==> config.mk <==
export PLATFORM = asap7
export DESIGN_NAME = stopwatch_bcd_counter
export DESIGN_NICKNAME = d
export VERILOG_FILES = /design/src/rtl/stopwatch_pkg.sv /design/src/rtl/bcd_digit_counter.sv /design/src/rtl/stopwatch_bcd_counter.sv
export SDC_FILE = /design/constraint.sdc
export NUM_CORES = 1
export LEC_CHECK = 0
export BUFFER_PORTS_ARGS = -buffer_cell BUFx2_ASAP7_75t_R
export CAP_MARGIN = 20
export CORE_ASPECT_RATIO = 0.6
export CORE_MARGIN = 1
export CORE_UTILIZATION = 57
export CORNER = TC
export CTS_BUF_LIST = BUFx8_ASAP7_75t_R
export DETAILED_ROUTE_END_ITERATION = 16
export PLACE_DENSITY = 0.8
export SYNTH_ARGS = -nofsm -noshare
export SYNTH_HDL_FRONTEND = slang
export SYNTH_HIERARCHICAL = 1
export SYNTH_MINIMUM_KEEP_SIZE = 0
export SYNTH_SLANG_ARGS = --single-unit
==> constraint.sdc <==
# times in ps, capacitances in fF
create_clock -name CLK -period 640 [get_ports CLK]
set_clock_uncertainty 15 [all_clocks]
set_input_delay 64 -clock CLK [delete_from_list [all_inputs] [get_ports CLK]]
set_output_delay 64 -clock CLK [all_outputs]
set_load 3 [all_outputs]
==> src/rtl/stopwatch_pkg.sv <==
// Shared definitions for the stopwatch timebase: FSM encoding, display digit
// indices and BCD digit limits.
package stopwatch_pkg;

    typedef enum logic [1:0] {
        IDLE     = 2'd0,
        RUNNING  = 2'd1,
        PAUSED   = 2'd2,
        LAP_HOLD = 2'd3
    } sw_state_t;

    localparam logic [2:0] DIG_CS_LO  = 3'd0;
    localparam logic [2:0] DIG_CS_HI  = 3'd1;
    localparam logic [2:0] DIG_SEC_LO = 3'd2;
    localparam logic [2:0] DIG_SEC_HI = 3'd3;
    localparam logic [2:0] DIG_MIN_LO = 3'd4;
    localparam logic [2:0] DIG_MIN_HI = 3'd5;

    localparam logic [3:0] BCD_MAX_UNITS = 4'd9;
    localparam logic [3:0] BCD_MAX_TENS  = 4'd5;

endpackage

==> src/rtl/bcd_digit_counter.sv <==
// Single BCD digit counting 0..LIMIT; carry is asserted combinationally on the
// increment that rolls the digit back to zero.
import stopwatch_pkg::*;

module bcd_digit_counter #(
    parameter logic [3:0] LIMIT = BCD_MAX_UNITS
) (
    input  logic       clk,
    input  logic       rst,
    input  logic       clr,
    input  logic       inc_en,
    output logic [3:0] value,
    output logic       carry
);

    assign carry = inc_en && (value == LIMIT);

    always_ff @(posedge clk) begin
        if (rst || clr) begin
            value <= 4'd0;
        end else if (inc_en) begin
            value <= (value == LIMIT) ? 4'd0 : value + 4'd1;
        end
    end

endmodule

==> src/rtl/stopwatch_bcd_counter.sv <==
// MM:SS.cc BCD stopwatch driven by a 10 ms tick, with start/stop, clear and
// lap-freeze; presents one selected digit to the display source mux.
import stopwatch_pkg::*;

module stopwatch_bcd_counter #(
    parameter int MIN_LIMIT = 59,
    parameter int DIGITS    = 6
) (
    input  logic       CLK,
    input  logic       RST,
    input  logic       TICK_10MS,
    input  logic       START_STOP,
    input  logic       CLEAR,
    input  logic       LAP,
    input  logic [2:0] DIGIT_SEL,
    output logic [3:0] STW,
    output logic       STOPWATCH_RUN,
    output logic       OVF
);

    localparam logic [3:0] MIN_LIM_HI = 4'(MIN_LIMIT / 10);
    localparam logic [3:0] MIN_LIM_LO = 4'(MIN_LIMIT % 10);

    sw_state_t  state, next_state;
    logic       clr_live, lap_capture, count_en, wrap, min_at_limit;
    logic [3:0] live   [DIGITS];
    logic [3:0] frozen [DIGITS];
    logic       carry  [DIGITS];

    assign count_en     = TICK_10MS && (state == RUNNING || state == LAP_HOLD);
    assign min_at_limit = (live[DIG_MIN_HI] == MIN_LIM_HI) && (live[DIG_MIN_LO] == MIN_LIM_LO);
    // Wrap when the seconds roll over at the minute limit; the BCD-pair carry
    // only fires for MIN_LIMIT=99, where it coincides with the limit compare.
    assign wrap = (carry[DIG_SEC_HI] && min_at_limit) || carry[DIG_MIN_HI];

    bcd_digit_counter #(.LIMIT(BCD_MAX_UNITS)) u_cs_lo (
        .clk(CLK), .rst(RST), .clr(clr_live || wrap), .inc_en(count_en),
        .value(live[DIG_CS_LO]), .carry(carry[DIG_CS_LO]));
    bcd_digit_counter #(.LIMIT(BCD_MAX_UNITS)) u_cs_hi (
        .clk(CLK), .rst(RST), .clr(clr_live || wrap), .inc_en(carry[DIG_CS_LO]),
        .value(live[DIG_CS_HI]), .carry(carry[DIG_CS_HI]));
    bcd_digit_counter #(.LIMIT(BCD_MAX_UNITS)) u_sec_lo (
        .clk(CLK), .rst(RST), .clr(clr_live || wrap), .inc_en(carry[DIG_CS_HI]),
        .value(live[DIG_SEC_LO]), .carry(carry[DIG_SEC_LO]));
    bcd_digit_counter #(.LIMIT(BCD_MAX_TENS)) u_sec_hi (
        .clk(CLK), .rst(RST), .clr(clr_live || wrap), .inc_en(carry[DIG_SEC_LO]),
        .value(live[DIG_SEC_HI]), .carry(carry[DIG_SEC_HI]));
    bcd_digit_counter #(.LIMIT(BCD_MAX_UNITS)) u_min_lo (
        .clk(CLK), .rst(RST), .clr(clr_live || wrap), .inc_en(carry[DIG_SEC_HI]),
        .value(live[DIG_MIN_LO]), .carry(carry[DIG_MIN_LO]));
    bcd_digit_counter #(.LIMIT(BCD_MAX_UNITS)) u_min_hi (
        .clk(CLK), .rst(RST), .clr(clr_live || wrap), .inc_en(carry[DIG_MIN_LO]),
        .value(live[DIG_MIN_HI]), .carry(carry[DIG_MIN_HI]));

    always_comb begin
        next_state  = state;
        clr_live    = 1'b0;
        lap_capture = 1'b0;
        case (state)
            IDLE: begin
                if (START_STOP) next_state = RUNNING;
            end
            RUNNING: begin
                if (START_STOP) begin
                    next_state = PAUSED;
                end else if (LAP) begin
                    next_state  = LAP_HOLD;
                    lap_capture = 1'b1;
                end
            end
            LAP_HOLD: begin
                if (START_STOP)  next_state = PAUSED;
                else if (LAP)    next_state = RUNNING;
            end
            PAUSED: begin
                if (CLEAR) begin
                    next_state = IDLE;
                    clr_live   = 1'b1;
                end else if (START_STOP) begin
                    next_state = RUNNING;
                end
            end
            default: next_state = IDLE;
        endcase
    end

    always_ff @(posedge CLK) begin
        if (RST) begin
            state         <= IDLE;
            STOPWATCH_RUN <= 1'b0;
            OVF           <= 1'b0;
            for (int i = 0; i < DIGITS; i++) frozen[i] <= 4'd0;
        end else begin
            state         <= next_state;
            STOPWATCH_RUN <= (next_state != IDLE);
            OVF           <= wrap;
            if (lap_capture) begin
                for (int i = 0; i < DIGITS; i++) frozen[i] <= live[i];
            end
        end
    end

    // Lap hold shows the snapshot while the live count keeps running underneath.
    always_comb begin
        STW = 4'd0;
        case (DIGIT_SEL)
            DIG_CS_LO:  STW = (state == LAP_HOLD) ? frozen[DIG_CS_LO]  : live[DIG_CS_LO];
            DIG_CS_HI:  STW = (state == LAP_HOLD) ? frozen[DIG_CS_HI]  : live[DIG_CS_HI];
            DIG_SEC_LO: STW = (state == LAP_HOLD) ? frozen[DIG_SEC_LO] : live[DIG_SEC_LO];
            DIG_SEC_HI: STW = (state == LAP_HOLD) ? frozen[DIG_SEC_HI] : live[DIG_SEC_HI];
            DIG_MIN_LO: STW = (state == LAP_HOLD) ? frozen[DIG_MIN_LO] : live[DIG_MIN_LO];
            DIG_MIN_HI: STW = (state == LAP_HOLD) ? frozen[DIG_MIN_HI] : live[DIG_MIN_HI];
            default:    STW = 4'd0;
        endcase
    end

endmodule

Word-level counts from Yosys, hierarchy flattened
Memory sizes are Yosys's and may differ from the RTL's. Index checks and enable logic that the tools add are counted.

Add/sub/neg operators: 6. $mul: 0. Div/mod/pow operators: 0. Magnitude comparators: 0. Equal/unequal tests: 15. Shift-type cells: 0. Muxes and demuxes: 36. Bitwise operators: 6. Reduce and logical (&&, ||, !) cells: 16.

Operator list (count): two-way mux 4 bit (18); adder 4 x 1 -> 4 bit, second input constant (6); one-hot mux 4 bit (6 select lines) (1); == test 4 bit, second input constant (5); two-way mux 2 bit (6); two-way mux 1 bit (10); logical AND 1 bit (9); == test 4 x 3 -> 1 bit, second input constant (2); one-hot mux 2 bit (4 select lines) (1); == test 3 x 2 -> 1 bit, second input constant (2); == test 3 bit, second input constant (2); OR 1 bit (6); == test 2 bit, second input constant (2); logical OR 1 bit (4); == test 3 x 1 -> 1 bit, second input constant (1); zero test 3 bit (1); == test 2 x 1 -> 1 bit, second input constant (1); zero test 2 bit (1); nonzero test 2 bit (1).

Bits in registers: 28. Bits in latches: 0. RAM bits: 24. Bits in read-only memories: 0. Input port bits: 9. Output and inout bits: 6. Logic and storage cells: 89. Memories: 1.

Memories: frozen (words 6, bits a word 4, read ports 6, clocked after Yosys merged registers in 0, wr ports 6, line stopwatch_bcd_counter.sv:27) `logic [3:0] frozen [DIGITS];`.

Depth between registers and ports, before layout
Gate-level depths: netlist of run 1.

Depth after elaboration: 12. Gate-level depth with buffers: 18.

Cells and area by module
Netlist of run 1, hierarchy kept.

Modules (own cells, without submodules): stopwatch_bcd_counter (times used 1, cells an instance 193, area each 23.838 µm², sequential area each 8.165 µm²); bcd_digit_counter (u_cs_hi ...) (times used 5, cells an instance 27, area each 3.383 µm², sequential area each 1.166 µm²); bcd_digit_counter (u_sec_hi) (times used 1, cells an instance 22, area each 3.397 µm², sequential area each 1.166 µm²).

Worst setup path after synthesis of run 1
Ideal clock, no wire load.

Kind: register to register. From: reg state[0]. To: reg u_min_lo.value[0]. Arrival time: 606.3 ps. Data required time: 619.3 ps. Path slack: 13.0 ps. Stages on the path, launching flop included: 19. Path buffers: 1. Path through: DFFHQNx1 -> BUFx6f -> INVx1 -> AND2x2 -> AND2x4 -> AND4x2 -> AND2x4 -> AND4x2 -> AND2x4 -> AND4x2 -> AND5x2 -> AND2x4 -> AND4x2 -> AND2x4 -> AND4x2 -> OR3x1 -> NOR2x1 -> OA21x2 -> OA21x2.

RTL lines: from (decl) (line stopwatch_bcd_counter.sv:24) `sw_state_t state, next_state;`; from (signal assigned) (line stopwatch_bcd_counter.sv:94) `state <= next_state;`; to (signal assigned) (line bcd_digit_counter.sv:22) `value <= (value == LIMIT) ? 4'd0 : value + 4'd1;`; to (decl) (line bcd_digit_counter.sv:12) `output logic [3:0] value,`.

==> results.toml, run 1 <==
[outcome]
status = "finished, final reports clean"

[clock_network]
cts_buffer_depth = 2
clkLatencyLatePin_ps = 50
cts_buffers = 5
cts-htree-levels = 2
cts_tree = "done"
clkSinkCount = 52
cts-root-buf = "BUFx8"
hold_buffers = 0
cts.clk_slew.worst_paths_ps = 18

[placed_design]
place_area_um2 = 44.98
place_congestion = 0.5393
dp_hpwl_um = 580.2
port_buffers = 14

[global_routing]
first_global_vias = 2739
grt_max_degree = 49
grt_overflow = 0
grt.total_usage = 0.08751
grt_pass1_wl_mm = 1.321

[finish]
postLayoutCellArea_um2 = 46.04
final_cell_mix = "57 x NAND2x1, 52 x DFFHQNx1, 38 x OA211x2"
layout_commonest_cell = "NAND2x1"
drive_gt1_frac = 0.4162
antenna_cells = 0
syn2layout_area_growth_pct = 4.294
fin_nets = 366

[yosys]
synth_area_um2 = 44.15
yosysWarnings = 38
synth.avg_cell_area_um2 = 0.1261
yosysSeqAreaShare = 0.3435
yosys.area.top_type = "DFFHQNx1"
synthesis.instances = 350
synth_top_cells_by_area = "DFFHQNx1 34%, NAND2x1 11%, OA211x2 10%"
ys_seq_elements = 52
synth_nets = 359
ys_types = 37
synth.top_cell.area_share = 0.3435

[sta]
setup_violations = 0
relSlewSlack = 0.4702
final_hold_viol_count = 0
finalCriticalPeriod_ps = 614.3
tightestPinTransition_ps = 169.5
slew_violations = 0
fmax_ghz = 1.628
post-route-period-util = 0.9598
rsz0062_at_grt = "false"

[worst_setup_path]
worst_ep_required_time_ps = 671
r2r_cells = 17
cp.arrival_ps = 646
path_class = "flop to flop"
cp_max_fo = 8
r2r_setup_slack_ps = 26
r2r_end = "u_sec_lo/value[0]$_SDFFE_PP0P_"
critPathMaxStageDelay_ps = 55
critPathLaunchType = "flop"
crit_chain = "INVx1 -> AND2x2 -> AND2x4 -> AND4x2 -> AND2x4 -> AND4x2 -> AND2x4 -> AND4x2 -> AND5x2 -> AND2x4 -> AND4x2 -> AND2x4 -> AND4x2 -> OR3x2 -> NOR2x1 -> OA21x2 -> OA21x2"
crit_path_end_kind = "flop"
rr_startpoint = "state[0]$_SDFF_PP0_"
critical_path.slowest_cell = "DFFHQNx1"

[floorplan]
start_util = 0.6037
die_h_um = 8.817
rows = 24
die_w_um = 13.36
core_um2 = 73.13
ios = 15
dieArea_um2 = 117.8

[power]
leakage_uw = 0.04672
powerDensity_nw_per_um2 = 3887
power_uw = 179.0
ir_drop_mv = 2.527

[routing]
drt-pass1-iter-count = 4
num_vias = 3133
viasPerCell = 7.717
drc_errors = 0
wirelength_um = 803
avgRoutedWirePerCell_um = 1.978
antenna_left = 0
drt_iter0_drc = 111

[worst_hold_path]
hp-start = "RST"
holdPathStages = 2
min_to = "STOPWATCH_RUN$_SDFF_PP0_"
hold_class = "input pin to flop"

[run]
maxCapViolations = 0
[power by group]
group / switching [uW] / internal [uW] / total, uW
Sequential: 1.92 / 99.3 / 101
Combinational: 9.81 / 7.68 / 17.5
Clock: 32.2 / 28.1 / 60.3
[what timing repair did]
item,in CTS,in global routing
resized for setup,1,0
setup buffers,0,0
endpoints found under the setup margin,2,0
[synthesized netlist by cell type]
cell,count
BUFx6f,7
AND2x4,6
AND3x1,11
AOI22x1,1
XOR2x2,1
XNOR2x2,2
AND4x2,5
OR4x1,7
OAI21x1,1
INVx4,12
AO33x2,3
AND3x2,6
OR3x1,2
BUFx3,5
NOR2x1,17
NOR2x2,1
OA21x2,22
OR4x2,6
INVx2,5
AO32x1,4
AND2x2,5
BUFx2,5
AOI21x1,12
NOR3x2,1
INVx1,32
DFFHQNx1,52
AND5x2,1
OA22x2,1
OA211x2,38
AND4x1,2
BUFx4f,1
OR2x2,7
NOR3x1,1
NAND2x1,57
AO31x2,1
AO21x1,7
OR5x1,3
[metrics by stage]
step                hold slack [ps]  setup TNS [ps]  setup WS, ps    util  std cells
global route                  38.70               0         11.89  0.6296        406
detailed placement            64.29          -33.11        -8.287  0.6150        398
CTS                           37.81               0         29.07  0.6296        406
floorplan                     43.71               0         13.00       -        350
global placement              63.38               0         1.229  0.6150        398
finish                        38.33               0         25.71  0.6296        406
[kinds of logic after synthesis]
group,share of synthesized area
AO/OA/AOI/OAI,0.2318
XOR/XNOR,0.01090
buffers and inverters,0.1060
flip-flops,0.3435
AND/OR/NAND/NOR,0.3078
[metal layers]
metal  part of all wire  wire (um)  track usage
M7                    0          0            0
M6                    0          0            0
M5                0.017         14      0.01818
M4                0.081         65      0.02262
M3                 0.44        352       0.1469
M2                 0.46        370       0.2394
[critical path, delay by kind of cell, from the launching register on]
family,cells,cell delay (ps)
AO/OA/AOI/OAI,2,44
buffers and inverters,1,16
flip-flops,1,55
AND/OR/NAND/NOR,14,475
[flip-flops by register name, summed over array words and instances, names as in the netlist]
| signal | count |
|---|---|
| state | 2 |
| u_sec_hi/value | 4 |
| u_min_hi/value | 4 |
| OVF | 1 |
| u_cs_lo/value | 4 |
| u_cs_hi/value | 4 |
| u_sec_lo/value | 4 |
| STOPWATCH_RUN | 1 |
| frozen | 24 |
| u_min_lo/value | 4 |
[layout make-up]
cell class / count / area [um2]
Tap cell: 48 / 1.400
Sequential cell: 52 / 15.16
Multi-Input combinational cell: 231 / 24.32
Inverter: 49 / 2.741
Clock inverter: 3 / 0.1750
Clock buffer: 5 / 0.8748
Fill cell: 386 / 27.09
Timing Repair Buffer: 18 / 1.371
[worst max path at each step]
stage                        start  slack [ps]  cells after the start                             end
2_1_floorplan  state[0]$_SDFF_PP0_          13                     18  u_min_lo/value[0]$_SDFFE_PP0P_
3_3_place_gp             TICK_10MS           1                     17   u_cs_lo/value[0]$_SDFFE_PP0P_
3_5_place_dp             TICK_10MS          -8                     17  u_sec_lo/value[0]$_SDFFE_PP0P_
4_1_cts        state[0]$_SDFF_PP0_          29                     17  u_sec_lo/value[0]$_SDFFE_PP0P_
5_1_grt        state[0]$_SDFF_PP0_          12                     17   u_cs_hi/value[0]$_SDFFE_PP0P_
6_report       state[0]$_SDFF_PP0_          26                     17  u_sec_lo/value[0]$_SDFFE_PP0P_
Power figures use the tool's default switching activity.
==> run 2: changes to the inputs <==
--- a/config.mk
+++ b/config.mk
@@ -13,7 +13,7 @@
 export CORNER = TC
 export CTS_BUF_LIST = BUFx8_ASAP7_75t_R
 export DETAILED_ROUTE_END_ITERATION = 16
-export PLACE_DENSITY = 0.8
+export PLACE_DENSITY_LB_ADDON = 0.08
 export SYNTH_ARGS = -nofsm -noshare
 export SYNTH_HDL_FRONTEND = slang
 export SYNTH_HIERARCHICAL = 1
==> results.toml, run 2 (synthesized netlist as in run 1, its figures left out) <==
[clock_network]
cts-root-buf = "BUFx8"
cts.clk_slew.worst_paths_ps = 19
clkSinkCount = 52
cts_tree = "done"
clkLatencyLatePin_ps = 50
cts_buffer_depth = 2
cts_buffers = 5
cts-htree-levels = 2
cts_setup_buffers = 0

[sta]
slew_violations = 0
finalCriticalPeriod_ps = 613.3
fmax_ghz = 1.630
post-route-period-util = 0.9583
rsz0062_at_grt = "false"
final_hold_viol_count = 0
tightestPinTransition_ps = 206.8
setup_violations = 0
relSlewSlack = 0.3538

[worst_hold_path]
hold_class = "input pin to flop"

[power]
ir_drop_mv = 3.403
powerDensity_nw_per_um2 = 3877
power_uw = 178.5
leakage_uw = 0.04672

[routing]
drc_errors = 0
num_vias = 3057
viasPerCell = 7.530
avgRoutedWirePerCell_um = 1.931
antenna_left = 0
wirelength_um = 784
drt_iter0_drc = 59
drt-pass1-iter-count = 4

[finish]
layout_commonest_cell = "NAND2x1"
final_cell_mix = "57 x NAND2x1, 52 x DFFHQNx1, 38 x OA211x2"
largest_register_ffs = 24
fin_nets = 366
syn2layout_area_growth_pct = 4.294
antenna_cells = 0
drive_gt1_frac = 0.4162
postLayoutCellArea_um2 = 46.04
largest_register = "frozen"

[worst_setup_path]
worst_ep_required_time_ps = 671
cp_max_fo = 8
path_class = "flop to flop"
crit_path_end_kind = "flop"
cp.arrival_ps = 644
rr_startpoint = "state[0]$_SDFF_PP0_"
r2r_cells = 17
cp-endpoint = "u_sec_lo/value[0]$_SDFFE_PP0P_"
r2r_setup_slack_ps = 27
critPathLaunchType = "flop"
crit_start = "state[0]$_SDFF_PP0_"
r2r_end = "u_sec_lo/value[0]$_SDFFE_PP0P_"

[placed_design]
dp_hpwl_um = 570
place_congestion = 0.5479
place_area_um2 = 44.98
port_buffers = 14

[global_routing]
first_global_vias = 2648
grt.total_usage = 0.08418
grt_overflow = 0
grt_max_degree = 41
grt_pass1_wl_mm = 1.266

[floorplan]
dieArea_um2 = 117.8
start_util = 0.6037
ios = 15
die_h_um = 8.817
rows = 24
die_w_um = 13.36
core_um2 = 73.13

[outcome]
status = "finished, final reports clean"

[run]
maxCapViolations = 0
-- run 2: final cells by class --
cell class                 instances  area, um2
sequential                        52      15.16
tap                               48      1.400
timing repair buffer              18      1.371
inverter                          49      2.741
fill                             384      27.09
clock inverter                     3     0.1750
clock buffer                       5     0.8748
multi-input combinational        231      24.32
-- run 2: metrics by stage --
step / hold slack, ps / utilization / instances / setup slack [ps] / TNS, ps
global placement: 62.76 / 0.6150 / 398 / -1.307 / -1.307
floorplan: 43.71 / - / 350 / 13.00 / 0
finish: 39.14 / 0.6296 / 406 / 26.68 / 0
detailed placement: 62.76 / 0.6150 / 398 / -8.144 / -33.79
CTS: 38.43 / 0.6296 / 406 / 29.92 / 0
global route: 40.33 / 0.6296 / 406 / 11.19 / 0
-- run 2: worst min path at each step --
| stage | startpoint | endpoint | slack (ps) | depth (start not counted) |
|---|---|---|---|---|
| after floorplan | RST | STOPWATCH_RUN$_SDFF_PP0_ | 44 | 1 |
| after global placement | u_sec_hi/value[1]$_SDFFE_PP0P_ | u_sec_hi/value[2]$_SDFFE_PP0P_ | 63 | 2 |
| after detailed placement | u_sec_hi/value[1]$_SDFFE_PP0P_ | u_sec_hi/value[2]$_SDFFE_PP0P_ | 63 | 2 |
| after CTS | START_STOP | state[0]$_SDFF_PP0_ | 38 | 4 |
| after global routing | START_STOP | state[0]$_SDFF_PP0_ | 40 | 4 |
| final | START_STOP | state[0]$_SDFF_PP0_ | 39 | 4 |
-- run 2: repair_timing --
action                     CTS  global route
resized for setup            1             0
hold buffers                 0             0
setup endpoints to repair    3             0
hold endpoints to repair     0             0
-- run 2: layer usage --
| metal | up-vias | routed length, um | GRT usage |
|---|---|---|---|
| M2 | 1651 | 363 | 0.2298 |
| M3 | 168 | 330 | 0.1404 |
| M6 | 0 | 0 | 0 |
| M7 | - | 0 | 0 |
| M1 | 1217 | - | - |
| M5 | 0 | 16 | 0.01782 |
| M4 | 21 | 74 | 0.02330 |
-- run 2: critical path: stages (launching register included) --
cell      delay [ps]
DFFHQNx1          55
INVx1             15
AND2x2            25
AND2x4            23
AND4x2            41
AND2x4            25
AND4x2            42
AND2x4            25
AND4x2            45
AND5x2            47
AND2x4            27
AND4x2            41
AND2x4            25
AND4x2            38
OR3x2             40
NOR2x1            31
OA21x2            27
OA21x2            17
-- run 2: power breakdown --
group,total (uW),leakage [uW],internal (uW),switching (uW)
clock network,59.7,0.00135,28.1,31.6
logic,17.5,0.0339,7.68,9.77
registers,101,0.0114,99.3,1.95
==> run 3: changes to the inputs <==
--- a/config.mk
+++ b/config.mk
@@ -7,7 +7,6 @@
 export LEC_CHECK = 0
 export BUFFER_PORTS_ARGS = -buffer_cell BUFx2_ASAP7_75t_R
 export CAP_MARGIN = 20
-export CORE_ASPECT_RATIO = 0.6
 export CORE_MARGIN = 1
 export CORE_UTILIZATION = 57
 export CORNER = TC
==> results.toml, run 3 (synthesized netlist as in run 1, its figures left out) <==
[outcome]
status = "finished, final reports clean"

[global_routing]
grt_overflow = 0
grt_pass1_wl_mm = 1.234
grt.total_usage = 0.08412
first_global_vias = 2744
grt_max_degree = 41

[routing]
wl_m3_um = 369
wirelength_m2_um = 315
avgRoutedWirePerCell_um = 1.794
antenna_left = 0
drt_iter0_drc = 73
viasPerCell = 7.116
drt-pass1-iter-count = 4
wirelength_um = 757
num_vias = 3003
wl_m4_um = 53
top_layer_used = "M5"
drc_errors = 0

[floorplan]
die_w_um = 10.80
ios = 15
die_h_um = 10.80
rows = 32
start_util = 0.5841
core_um2 = 75.58
dieArea_um2 = 116.6

[worst_setup_path]
critPathMaxStageDelay_ps = 55
crit_path_end_kind = "flop"
worst_ep_required_time_ps = 671
cp_top_family = "simple AND/OR/NAND/NOR gates"
r2r_cells = 17
cp_num_cells = 17
critPathLaunchType = "flop"
cp.arrival_ps = 639
cp_max_fo = 8
rr_startpoint = "state[0]$_SDFF_PP0_"
critical_path.slowest_cell = "DFFHQNx1"
crit_chain = "INVx1 -> AND2x2 -> AND2x4 -> AND4x2 -> AND2x4 -> AND4x2 -> AND2x4 -> AND4x2 -> AND5x2 -> AND2x4 -> AND4x2 -> AND2x4 -> AND4x2 -> OR3x2 -> NOR2x1 -> OA21x2 -> OA21x2"
path_class = "flop to flop"
cp_num_buf_inv = 1
crit_start = "state[0]$_SDFF_PP0_"

[clock_network]
cts_tree = "done"
cts_buffer_depth = 2
cts-htree-levels = 2
clkLatencyLatePin_ps = 50
cts.clk_slew.worst_paths_ps = 19
clkSinkCount = 52
cts_setup_buffers = 0
cts-root-buf = "BUFx8"
cts_buffers = 5

[finish]
fillers = 415
postLayoutCellArea_um2 = 46.51
largest_register = "frozen"
syn2layout_area_growth_pct = 5.351
regArea_um2 = 15.16
largest_register_ffs = 24
final_cell_mix = "57 x NAND2x1, 52 x DFFHQNx1, 38 x OA211x2"
stdcell_count = 422
fin_nets = 366
multi_input_area_um2 = 24.32
drive_gt1_frac = 0.4162
layout_commonest_cell = "NAND2x1"
antenna_cells = 0

[sta]
final_hold_viol_count = 0
setup_violations = 0
finalCriticalPeriod_ps = 608.9
slew_violations = 0
rsz0062_at_grt = "false"
relSlewSlack = 0.4489
tightestPinTransition_ps = 176.3
post-route-period-util = 0.9514
timing.setup.tns_ps = 0
fmax_ghz = 1.642

[worst_hold_path]
hp-start = "RST"
holdPathStages = 2
hold_class = "input pin to flop"

[run]
maxCapViolations = 0

[placed_design]
dp_hpwl_um = 541.3
place_inst = 414
place_area_um2 = 45.45
port_buffers = 14
place_congestion = 0.5710

[power]
ir_drop_mv = 1.366
leakage_uw = 0.04672
powerDensity_nw_per_um2 = 3838
==> run 3: stage by stage <==
step	setup slack, ps	total power [uW]	utilization	hold WS, ps
2_1_floorplan	13.00	118.9	-	43.71
3_3_place_gp	1.108	122.1	0.6013	62.55
3_5_place_dp	-0.8923	122.1	0.6013	62.93
4_1_cts	3.912	179.3	0.6152	36.10
5_1_grt	16.91	183.2	0.6154	36.99
6_report	31.11	178.5	0.6154	35.80
==> run 3: final cells by class <==
| cell class | count | share of cell area |
|---|---|---|
| Timing Repair Buffer | 18 | 0.02947 |
| Sequential cell | 52 | 0.3260 |
| Tap cell | 64 | 0.04013 |
| Clock buffer | 5 | 0.01881 |
| Clock inverter | 3 | 0.003762 |
| Multi-Input combinational cell | 231 | 0.5229 |
| Inverter | 49 | 0.05893 |
==> run 3: final timing paths <==
kind                                    end  slack (ps)
max          u_min_lo/value[0]$_SDFFE_PP0P_          31
min                STOPWATCH_RUN$_SDFF_PP0_          36
max reg2reg  u_min_lo/value[0]$_SDFFE_PP0P_          31
min reg2reg  u_sec_hi/value[2]$_SDFFE_PP0P_          63
==> run 3: worst register-to-register path, stage by stage (launching register included) <==
cell and delay, ps:
DFFHQNx1 55, INVx1 15, AND2x2 25, AND2x4 23
AND4x2 42, AND2x4 25, AND4x2 41, AND2x4 25
AND4x2 46, AND5x2 47, AND2x4 28, AND4x2 42
AND2x4 25, AND4x2 37, OR3x2 39, NOR2x1 31
OA21x2 27, OA21x2 17
==> run 3: power by group <==
group / total (uW) / internal (uW) / switching, uW
Clock: 60.0 / 28.1 / 31.9
Combinational: 17.3 / 7.64 / 9.62
Sequential: 101 / 99.3 / 1.92
Total: 179 / 135 / 43.4
==> run 3: metal layers <==
layer  vias to the layer above  global-route usage
M1                        1216                   -
M2                        1640              0.2026
M3                         128              0.1676
M4                          19             0.02032
M5                           0             0.01778
M6                           0                   0
M7                           -                   0
==> run 3: timing repair <==
item / in CTS / in global routing
hold endpoints to repair: 0 / 0
gates resized for setup: 0 / 1
hold buffers: 0 / 0
endpoints found under the setup margin: 0 / 5
